### src/rtl/mem_access_unit.sv
// MEM-stage load/store controller: word/half/byte accesses to a
// byte-addressed big-endian data RAM, with read-modify-write for
// sub-word stores.
// Ports: clk, reset (sync, active high); CPU side req/we/size/sext/
// addr/wdata in, rdata/ack/err/busy out; RAM side mem_addr/
// mem_wdata/mem_nRD/mem_nWR out, mem_dout in.
// Build option: define MAU_ALIGN_CHECK_EN to reject misaligned
// word and halfword accesses.
module mem_access_unit #(
  parameter int RAM_BYTES = 61,
  parameter int ADDR_W    = 32
) (
  input  logic              clk,
  input  logic              reset,
  input  logic              req,
  input  logic              we,
  input  logic [1:0]        size,
  input  logic              sext,
  input  logic [ADDR_W-1:0] addr,
  input  logic [31:0]       wdata,
  output logic [31:0]       rdata,
  output logic              ack,
  output logic              err,
  output logic              busy,
  output logic [ADDR_W-1:0] mem_addr,
  output logic [31:0]       mem_wdata,
  output logic              mem_nRD,
  output logic              mem_nWR,
  input  logic [31:0]       mem_dout
);

  localparam logic [2:0] S_IDLE   = 3'd0;
  localparam logic [2:0] S_RD     = 3'd1;
  localparam logic [2:0] S_RMW_RD = 3'd2;
  localparam logic [2:0] S_WR     = 3'd3;
  localparam logic [2:0] S_DONE   = 3'd4;

  localparam logic [1:0] SZ_W = 2'b00;
  localparam logic [1:0] SZ_H = 2'b01;
  localparam logic [1:0] SZ_B = 2'b10;

  localparam logic [ADDR_W:0] LIMIT = (ADDR_W+1)'(RAM_BYTES);

  logic [2:0]        state;
  logic [1:0]        size_q;
  logic              sext_q;
  logic [1:0]        lane_q;
  logic [ADDR_W-1:0] base_q;
  logic [15:0]       wdata_q;
  logic [31:0]       word_q;
  logic [31:0]       rdata_q;
  logic              err_q;

  logic [ADDR_W-1:0] base_n;
  logic [ADDR_W:0]   last_n;
  logic              misalign;
  logic              bad;

  // Sub-word accesses always fetch the enclosing aligned word.
  assign base_n = (size == SZ_W) ? addr
                : {addr[ADDR_W-1:2], 2'b00};
  // One extra bit so a base near the top of the space cannot wrap.
  assign last_n = {1'b0, base_n} + (ADDR_W+1)'(3);

`ifdef MAU_ALIGN_CHECK_EN
  assign misalign = ((size == SZ_W) && (addr[1:0] != 2'b00))
                 || ((size == SZ_H) && addr[0]);
`else
  assign misalign = 1'b0;
`endif

  assign bad = (size == 2'b11) || (last_n >= LIMIT) || misalign;

  function automatic logic [31:0] extract(
    input logic [31:0] w,
    input logic [1:0]  sz,
    input logic [1:0]  ln,
    input logic        sx
  );
    logic [7:0]  b;
    logic [15:0] h;
    logic [31:0] r;
    case (ln)
      2'd0:    b = w[31:24];
      2'd1:    b = w[23:16];
      2'd2:    b = w[15:8];
      default: b = w[7:0];
    endcase
    h = ln[1] ? w[15:0] : w[31:16];
    r = w;
    if (sz == SZ_B)
      r = {{24{sx & b[7]}}, b};
    else if (sz == SZ_H)
      r = {{16{sx & h[15]}}, h};
    return r;
  endfunction

  function automatic logic [31:0] merge(
    input logic [31:0] w,
    input logic [15:0] d,
    input logic [1:0]  sz,
    input logic [1:0]  ln
  );
    logic [31:0] r;
    r = w;
    if (sz == SZ_H) begin
      if (ln[1]) r = {w[31:16], d};
      else       r = {d, w[15:0]};
    end else begin
      case (ln)
        2'd0:    r = {d[7:0], w[23:0]};
        2'd1:    r = {w[31:24], d[7:0], w[15:0]};
        2'd2:    r = {w[31:16], d[7:0], w[7:0]};
        default: r = {w[31:8], d[7:0]};
      endcase
    end
    return r;
  endfunction

  always_ff @(posedge clk) begin
    if (reset) begin
      state   <= S_IDLE;
      size_q  <= '0;
      sext_q  <= 1'b0;
      lane_q  <= '0;
      base_q  <= '0;
      wdata_q <= '0;
      word_q  <= '0;
      rdata_q <= '0;
      err_q   <= 1'b0;
    end else begin
      unique case (1'b1)
        (state == S_IDLE): begin
          if (req) begin
            size_q  <= size;
            sext_q  <= sext;
            lane_q  <= addr[1:0];
            base_q  <= base_n;
            wdata_q <= wdata[15:0];
            word_q  <= wdata;
            err_q   <= bad;
            if (bad)
              state <= S_DONE;
            else if (!we)
              state <= S_RD;
            else if (size == SZ_W)
              state <= S_WR;
            else
              state <= S_RMW_RD;
          end
        end
        (state == S_RD): begin
          word_q  <= mem_dout;
          rdata_q <= extract(mem_dout, size_q, lane_q, sext_q);
          state   <= S_DONE;
        end
        (state == S_RMW_RD): begin
          word_q <= merge(mem_dout, wdata_q, size_q, lane_q);
          state  <= S_WR;
        end
        (state == S_WR): begin
          state <= S_DONE;
        end
        default: begin
          state <= S_IDLE;
        end
      endcase
    end
  end

  assign rdata     = rdata_q;
  assign busy      = (state != S_IDLE);
  assign ack       = (state == S_DONE);
  assign err       = ack & err_q;
  assign mem_nRD   = (state == S_RD) || (state == S_RMW_RD);
  assign mem_nWR   = (state == S_WR);
  assign mem_addr  = (mem_nRD || mem_nWR) ? base_q : '0;
  assign mem_wdata = mem_nWR ? word_q : 32'h0;

endmodule
### config.mk
export PLATFORM = ihp-sg13g2
export DESIGN_NAME = mem_access_unit
export DESIGN_NICKNAME = d
export VERILOG_FILES = /design/src/rtl/mem_access_unit.sv
export SDC_FILE = /design/constraint.sdc
export NUM_CORES = 1
export LEC_CHECK = 0
export BUFFER_PORTS_ARGS = -buffer_cell sg13g2_buf_2
export CAP_MARGIN = 15
export CORE_UTILIZATION = 59
export DETAILED_ROUTE_END_ITERATION = 12
export MAX_ROUTING_LAYER = Metal4
export PLACE_DENSITY_LB_ADDON = 0.2
export SETUP_SLACK_MARGIN = 0.5
export SYNTH_ARGS = -nofsm -noshare
export SYNTH_HDL_FRONTEND = slang
export SYNTH_SLANG_ARGS = --single-unit
### constraint.sdc
create_clock -name clk -period 1.8 [get_ports clk]
set_input_delay 0.36 -clock clk [delete_from_list [all_inputs] [get_ports clk]]
set_output_delay 0.36 -clock clk [all_outputs]
set_load 0.01 [all_outputs]
==> flow_summary_export.csv, run 1 <==
group,metric,value,unit
outcome,outcome,"finished, violations left",
outcome,violations,"max-fanout violations",
critical_path,critPathKind,"reg -> out",
timing,slew_headroom,86.2,%
power,p_leak,380,nW
global_routing,grt.overflow.total,0,
global_routing,grt_pass1_wl,53000,µm
timing,fanout_violations,1,
clocking,cts_hold_buffers,0,
clocking,clk_pin_slew,20,ps
floorplan,io_pins,204,
layout,layout.nets,1404,
timing,rsz0062_at_grt,"yes",
routing,drt-pass1-iter-count,5,
global_routing,grt_max_degree,17,
synth,ys_seq_area_share,45.0,%
clocking,cts.path.max_buffers,3,
timing,max_freq,677,MHz
power,peakVddDrop,9.13,mV
synth,postSynthCellCount,851,
power,p_per_area,443,nW/µm²
routing,drt_iter0_markers,729,
global_routing,busiest_layer,"Metal2",
routing,via_count,7913,
critical_path,cp.required,1440,ps
placement,dp_hpwl,26800,µm
global_routing,grt_pass1_vias,7630,
synth,ys_seq_elements,121,
floorplan,fp.dieArea,34000,µm²
layout,drive_gt1_share,28.0,%
critical_path,endpoint_kind,"output port",
global_routing,use_metal4,0.702,%
global_routing,grtUsageTotal,19.1,%
clocking,htree_levels,5,
synth,yosys_warnings,1,
timing,timing.hold.ws,172,ps
routing,wl_per_cell,28.3,µm
routing,drc,0,
timing,worstMarginPinSlew,346,ps
placement,gp_congestion,0.713,
critical_path,critPathArrivalTime,1120,ps
placement,io_buffers,203,
clocking,insertion_delay,370,ps
layout,syn_to_final_growth,40.5,%
synth,synth_cell_types,32,
clocking,cts.sinks,121,
layout,diodes,0,
floorplan,die_w,184,µm
clocking,cts_tree,"built",
timing,setup_viol,0,
synth,synth_area,13200,µm²
floorplan,die-height,184,µm
floorplan,core_area,21900,µm²
timing,min_period,1480,ps
routing,viasPerCell,6.06,
layout,final_common_cell,"buf_2",
timing,period_share,82.0,%
global_routing,metal3_usage,20.5,%
timing,final_max_slew_viol_count,0,
timing,final_hold_viol_count,0,
floorplan,start_util,60.0,%
worst_hold_path,hold_path.class,"in -> reg",
timing,tns,0,ps
critical_path,start_kind,"flip-flop",
clocking,numCtsBuffers,49,
floorplan,rows,39,
routing,ant_nets,0,
synth,postSynthAreaPerCell,15.5,µm²
global_routing,antenna_found_initial,0,
routing,drt-total-wl,37000,µm
job,max_cap_viol_count,0,
critical_path,cp_max_fo,4,
global_routing,use_metal2,35.8,%
floorplan,well_tap_count,0,
timing,fin_skew,6.45,ps
clocking,cts_root_buffer,"buf_8",
layout,mostFrequentLayoutCells,"226 x buf_2, 164 x nand2_1, 121 x tiehi",
==> synthesized netlist by cell type, drive strengths merged <==
library cell | number | share of area (%)
a21o | 17 | 1.6
a21oi | 99 | 7.0
a221oi | 41 | 4.5
and2 | 60 | 4.1
and3 | 1 | 0.097
buf | 79 | 7.1
dfrbpq | 121 | 45
inv | 16 | 0.68
mux2 | 23 | 3.2
mux4 | 8 | 2.3
nand2 | 168 | 9.3
nand2b | 37 | 2.6
nand3 | 10 | 0.69
nor2 | 35 | 2.0
nor2b | 8 | 0.66
nor3 | 12 | 0.94
nor4 | 6 | 0.50
o21ai | 106 | 7.3
or2 | 2 | 0.14
tiehi | 1 | 0.055
xnor2 | 1 | 0.11
==> critical path, cell delays in order, from the launching register on <==
cell      delay [ps]
dfrbpq_2         200
buf_1            110
xnor2_1          150
or2_2            180
inv_1             40
buf_2             80
==> routing by layer <==
layer   routed length (µm)  part of all wire [%]
Metal2               18300                    49
Metal3               15400                    42
Metal4                3330                   9.0
Metal5                   0                     0
==> sequential cells by signal, indices dropped and copies added (netlist names), 2 cells and up <==
signal and cells:
base_q 32, rdata 32, word_q 32, wdata_q 16
state 3, lane_q 2, size_q 2
==> path summary, 6_finish.rpt <==
check        startpoint          end  slack, ps  cells after the start
min               reset  wdata_q[15]        170                      2
min reg2reg   base_q[4]    base_q[4]        290                      2
max            state[1]      mem_nRD        320                      5
max reg2reg    state[0]   word_q[29]        380                      9
==> cell families (layout without fill, tap and decap cells) <==
kind of cell	count (synthesis)	count (layout)	synth area share, %
AO/OA/AOI/OAI	263	263	20.5
XOR/XNOR	1	1	0.110
buffers and inverters	95	430	7.74
flip-flops	121	121	45.0
multiplexers	31	31	5.49
other	1	121	0.0552
AND/OR/NAND/NOR	339	339	21.1
==> through the flow <==
step / instances / instance area, µm² / setup WS, ps / utilization, % / total power [mW]
after detailed placement: 1198 / 15700 / 387 / 71.8 / 4.44
after global routing: 1306 / 18500 / 268 / 84.3 / 8.42
after CTS: 1276 / 17900 / 336 / 81.6 / 8.15
after floorplan: 971 / 14000 / 631 / - / 4.22
final: 1306 / 18500 / 324 / 84.3 / 8.20
after global placement: 1198 / 15700 / 417 / 71.8 / 4.42
==> final cells by class <==
class,count,area (µm²)
fill,808,3450
timing repair buffer,358,3700
clock buffer,49,1500
inverter,16,88.9
multi-input combinational,634,6340
tie,121,878
clock inverter,7,38.1
sequential,121,5930
==> power by group <==
part           total (mW)  internal (mW)  switching [mW]
registers            3.84           3.79          0.0535
logic               0.642          0.279           0.363
clock network        3.71           2.64            1.07
total                8.20           6.71            1.49
==> what timing repair did <==
action | CTS | global route
endpoints found under the setup margin | 140 | 158
setup buffers | 22 | 30
resized for setup | 72 | 56
pin swaps | 10 | 22
(Power assumes the default switching activity.)
==> run 2: changes to the inputs <==
Settings changed: ABC_AREA set to 1, CORE_UTILIZATION 59 to 55.
Clock period 1.8 ns to 1.4 ns, I/O delays scaled along.
==> run 2 against run 1 <==
The run ends with max-fanout violations, negative setup slack unresolved. Synthesized cell count rose by 22%. Clock power rose by 30%. Routed wire length rose by 15%. Setup slack got worse by 430 ps. Clock-buffer cell count did not move. Sequential share of layout area fell by 3.4 points. Non-clock buffer count rose by 60. Sequential cell count did not move. Die area rose by 10%. Combinational power rose by 93%. Sequential power rose by 31%. Final area rose by 12%. Largest power group unchanged.
==> flow_summary_export.csv, run 2 <==
group,metric,value,unit
critical_path,reg2reg_depth,11,
clocking,htree_levels,5,
routing,metal4_length,3700,µm
clocking,cts.path.max_buffers,3,
critical_path,start_kind,"flip-flop",
outcome,violations,"max-fanout violations, negative setup slack",
clocking,clk_pin_slew,30,ps
critical_path,reg2reg_from,"state[0]",
floorplan,die-height,193,µm
timing,rsz0062_at_grt,"yes",
critical_path,crit_path_end,"word_q[28]",
routing,drt-total-wl,42500,µm
timing,final_hold_viol_count,0,
power,power,11.1,mW
clocking,cts.sinks,121,
routing,route.metal3.wl,17600,µm
synth,ys_seq_elements,121,
critical_path,cp_max_fo,6,
floorplan,die_w,193,µm
outcome,outcome,"finished, violations left",
synth,ys_seq_area_share,42.9,%
floorplan,well_tap_count,0,
synth,synth_common_cells,"180 x nand2_1, 139 x o21ai_1, 134 x nor2_1",
timing,final_max_slew_viol_count,0,
timing,min_period,1510,ps
synth,synth_largest_area_cell,"dfrbpq_1",
clocking,numCtsBuffers,49,
critical_path,critPathKind,"reg -> reg",
timing,setup_ws,-110,ps
global_routing,antenna_found_initial,0,
critical_path,cp.required,1640,ps
power,p_per_area,535,nW/µm²
layout,mostFrequentLayoutCells,"232 x buf_2, 158 x nand2_1, 139 x o21ai_1",
layout,post-route-util,84.7,%
placement,dp_hpwl,29500,µm
placement,gp_congestion,0.739,
worst_hold_path,hold_path.class,"in -> reg",
floorplan,fp.dieArea,37400,µm²
global_routing,grt_max_degree,17,
layout,diodes,0,
critical_path,critPathLaunch,"state[0]",
clocking,cts_hold_buffers,0,
global_routing,grt_pass1_vias,8838,
timing,period_share,108,%
timing,fin_skew,10.9,ps
clocking,cts_tree,"built",
timing,setup_viol,49,
synth,postSynthAreaPerCell,13.3,µm²
layout,final_common_cell,"buf_2",
global_routing,grt.overflow.total,0,
clocking,cts_root_buffer,"buf_8",
power,peakVddDrop,34.2,mV
routing,drt_iter0_markers,820,
routing,drt-pass1-iter-count,6,
floorplan,io_pins,204,
routing,via_count,9065,
routing,viasPerCell,5.82,
global_routing,grt_pass1_wl,61600,µm
critical_path,rrSetupSlack,-110,ps
synth,synth_area,13800,µm²
placement,placed_cells,1415,
synth,synth_area_leaders,"dfrbpq_1 43%, nand2_1 9.5%, o21ai_1 9.1%",
layout,instances_no_fill,1558,
synth,synth_cell_types,28,
synth,synth_top_area_share,42.9,%
global_routing,grtUsageTotal,20.1,%
floorplan,rows,41,
critical_path,endpoint_kind,"flip-flop",
layout,syn_to_final_growth,50.0,%
critical_path,critPathArrivalTime,1750,ps
placement,io_buffers,203,
routing,ant_nets,0,
routing,metal2Wirelength,21200,µm
timing,slew_headroom,90.5,%
routing,wl_per_cell,27.3,µm
timing,max_freq,662,MHz
job,max_cap_viol_count,0,
power,p_leak,438,nW
routing,top_layer,"Metal4",
layout,drive_gt1_share,36.2,%
floorplan,start_util,56.4,%
synth,yosys_warnings,1,
routing,drc,0,
clocking,insertion_delay,380,ps
critical_path,timing.rr.end,"word_q[28]",
floorplan,core_area,24500,µm²
timing,timing.hold.ws,35.9,ps
synth,synth_ff_type,"dfrbpq_1",
timing,worstMarginPinSlew,238,ps
timing,fanout_violations,1,
timing,tns,-1990,ps
synth,synth_most_common_cell,"nand2_1",
synth,postSynthCellCount,1035,
layout,layout.nets,1656,
==> run 2: cell count changes after synthesis, sizes merged, moves of 22 or more <==
cell / previous run / this run
nor2: 35 / 162
inv: 16 / 101
and2: 60 / 2
nor2b: 8 / 53
a221oi: 41 / 0
o21ai: 106 / 139
nand2b: 37 / 5
mux2: 23 / 0
a21oi: 99 / 121
==> run 2: area by class of cell <==
class	instances	area, µm²
inverters	101	626
clock inverters	7	38.1
tie cells	121	878
flip-flops and latches	121	5960
repair buffers	418	4910
clock buffers	49	1500
fillers	889	3750
multi-input cells	741	6810
==> run 2: worst max-delay path: stages (launching register included) <==
cell	delay, ps
dfrbpq_2	200
buf_1	100
buf_8	80
buf_1	70
buf_2	90
nand3_1	110
buf_4	130
buf_8	100
buf_2	100
o21ai_1	170
nor2_2	100
a21oi_1	110
==> run 2: logic make-up (layout without fill, tap and decap cells) <==
family,Yosys count,after routing,share of synthesized area (%)
other cells,1,121,0.0525
flops,121,121,42.9
simple gates,460,460,26.8
compound gates,281,281,19.0
buf+inv,172,575,11.2
==> run 2: report_power, final <==
part	total [mW]	internal, mW	switching, mW
clock	4.81	3.40	1.42
sequential	5.04	4.95	0.0836
combinational	1.24	0.542	0.695
==> run 2: worst min-delay path by stage <==
stage          depth (start not counted)         end  startpoint  slack, ps
4_1_cts                                2    rdata[3]       reset         20
3_3_place_gp                           2   base_q[6]   base_q[6]        290
5_1_grt                                2    rdata[3]       reset         10
3_5_place_dp                           2   base_q[6]   base_q[6]        280
6_report                               2    rdata[3]       reset         40
2_1_floorplan                          2  base_q[17]  base_q[17]        270
==> run 2: what timing repair did <==
item,4_1_cts,5_1_grt
setup buffers,78,9
gates resized for setup,212,105
endpoints found under the setup margin,219,222
pin swaps,37,47
==> run 2: through the flow <==
step                      setup WS (ps)  cell area (µm²)
final                              -110            20700
after global routing               -145            20700
after CTS                         -40.9            20000
after detailed placement           79.4            16700
after global placement              104            16700
after floorplan                     324            15100
==> run 2: metal layers <==
metal / up-vias / GRT usage (%)
Metal2: 4117 / 36.7
Metal3: 575 / 22.2
Metal1: 4373 / -
Metal4: 0 / 0.856
Metal5: - / -
==> run 3: changes to the inputs <==
Settings changed: RECOVER_POWER set to 25.
==> run 3 against run 2 <==
The flow still finishes with violations (max-fanout violations, negative setup slack). Clock-buffer cell count is the same. Routed wire length is essentially flat. Non-clock buffer count is the same. Global-route usage is the same. Critical path type unchanged. Largest power group unchanged. Highest routed layer unchanged.
==> flow_summary_export.csv, run 3 (same netlist as run 2, synthesis figures left out) <==
group,metric,value,unit
clocking,htree_levels,5,
layout,drive_gt1_share,34.5,%
floorplan,io_pins,204,
placement,pre_cts_slack,79.4,ps
clocking,numCtsBuffers,49,
critical_path,critPathArrivalTime,1710,ps
outcome,outcome,"finished, violations left",
global_routing,grtUsageTotal,20.1,%
timing,final_hold_viol_count,0,
outcome,violations,"max-fanout violations, negative setup slack",
routing,wl_per_cell,27.3,µm
power,p_per_area,536,nW/µm²
timing,period_share,106,%
timing,rsz0062_at_grt,"yes",
layout,fill_cells,901,
timing,slew_headroom,89.7,%
layout,finish.instance_area,20700,µm²
worst_hold_path,min-delay-start,"reset",
routing,drc,0,
routing,route.metal3.wl,17600,µm
timing,final_max_slew_viol_count,0,
clocking,cts_tree,"built",
routing,drt-total-wl,42500,µm
floorplan,start_util,56.4,%
job,max_cap_viol_count,0,
routing,via_count,9146,
layout,diodes,0,
critical_path,critPathKind,"reg -> reg",
floorplan,die_w,193,µm
layout,mostFrequentLayoutCells,"215 x buf_2, 158 x nand2_1, 139 x o21ai_1",
timing,setup_viol,51,
timing,min_period,1480,ps
timing,max_freq,676,MHz
floorplan,die-height,193,µm
layout,regArea,5940,µm²
clocking,insertion_delay,370,ps
clocking,cts.path.max_buffers,3,
floorplan,fp.dieArea,37400,µm²
global_routing,grt_pass1_wl,61600,µm
timing,setup_ws,-79.1,ps
routing,drt-pass1-iter-count,4,
floorplan,core_area,24500,µm²
global_routing,grt.overflow.total,0,
routing,viasPerCell,5.87,
clocking,clk_pin_slew,30,ps
routing,metal4_length,3720,µm
global_routing,antenna_found_initial,0,
timing,fin_skew,10.3,ps
clocking,cts.sinks,121,
global_routing,grt_pass1_vias,8838,
placement,placed_area,16700,µm²
power,p_leak,437,nW
placement,gp_congestion,0.739,
critical_path,critPathLaunch,"state[0]",
power,peakVddDrop,34.0,mV
critical_path,cp.required,1640,ps
critical_path,endpoint_kind,"flip-flop",
global_routing,grt_max_degree,17,
routing,ant_nets,0,
layout,post-route-util,84.5,%
critical_path,start_kind,"flip-flop",
placement,dp_hpwl,29500,µm
critical_path,cp_max_fo,6,
power,power,11.1,mW
floorplan,well_tap_count,0,
clocking,cts_root_buffer,"buf_8",
layout,layout.nets,1656,
routing,metal2Wirelength,21200,µm
layout,multi_input_area,6810,µm²
routing,drt_iter0_markers,811,
layout,syn_to_final_growth,49.7,%
placement,io_buffers,203,
timing,worstMarginPinSlew,259,ps
layout,final_common_cell,"buf_2",
worst_hold_path,hold_path.class,"in -> reg",
floorplan,rows,41,
critical_path,reg2reg_from,"state[0]",
timing,fanout_violations,1,
==> run 3: power by group <==
part / internal [mW] / switching [mW]
Clock: 3.40 / 1.42
Combinational: 0.542 / 0.697
Sequential: 4.95 / 0.0834
==> run 3: repair_timing <==
action	in CTS	in global routing
setup buffers	78	9
pin swaps	37	47
endpoints found under the setup margin	219	222
hold buffers	0	0
resized for setup	212	105
==> run 3: layer usage <==
metal,vias up,share of wire [%],global-route usage (%)
Metal1,4374,-,-
Metal2,4167,50,36.7
Metal3,605,41,22.2
Metal4,0,8.8,0.856
Metal5,-,0,-
==> run 3: through the flow <==
step / hold slack [ps] / instances / TNS [ps]
floorplan: 269 / 1155 / 0
global placement: 286 / 1415 / 0
detailed placement: 282 / 1415 / 0
CTS: 22.4 / 1549 / -932
global route: 10.4 / 1558 / -8970
finish: 37.1 / 1558 / -2150
==> run 3: final cells by class <==
type | instances | area share (%)
clock inverter | 7 | 0.184
multi-input combinational | 741 | 32.9
inverter | 101 | 3.03
sequential | 121 | 28.7
tie | 121 | 4.25
timing repair buffer | 418 | 23.6
clock buffer | 49 | 7.28
==> run 3: critical path, stage by stage (launching register included) <==
cell	delay, ps
dfrbpq_2	200
buf_1	100
buf_8	80
buf_1	70
buf_2	90
nand3_1	110
buf_4	130
buf_8	100
buf_2	100
o21ai_1	150
nor2_2	90
a21oi_1	110
==> run 3: worst paths after layout <==
check             depth (start not counted)  slack, ps         end
setup / recovery                         11        -80  word_q[28]
hold / removal                            2         40    rdata[3]
setup reg to reg                         11        -80  word_q[28]
hold reg to reg                           2        300   base_q[9]
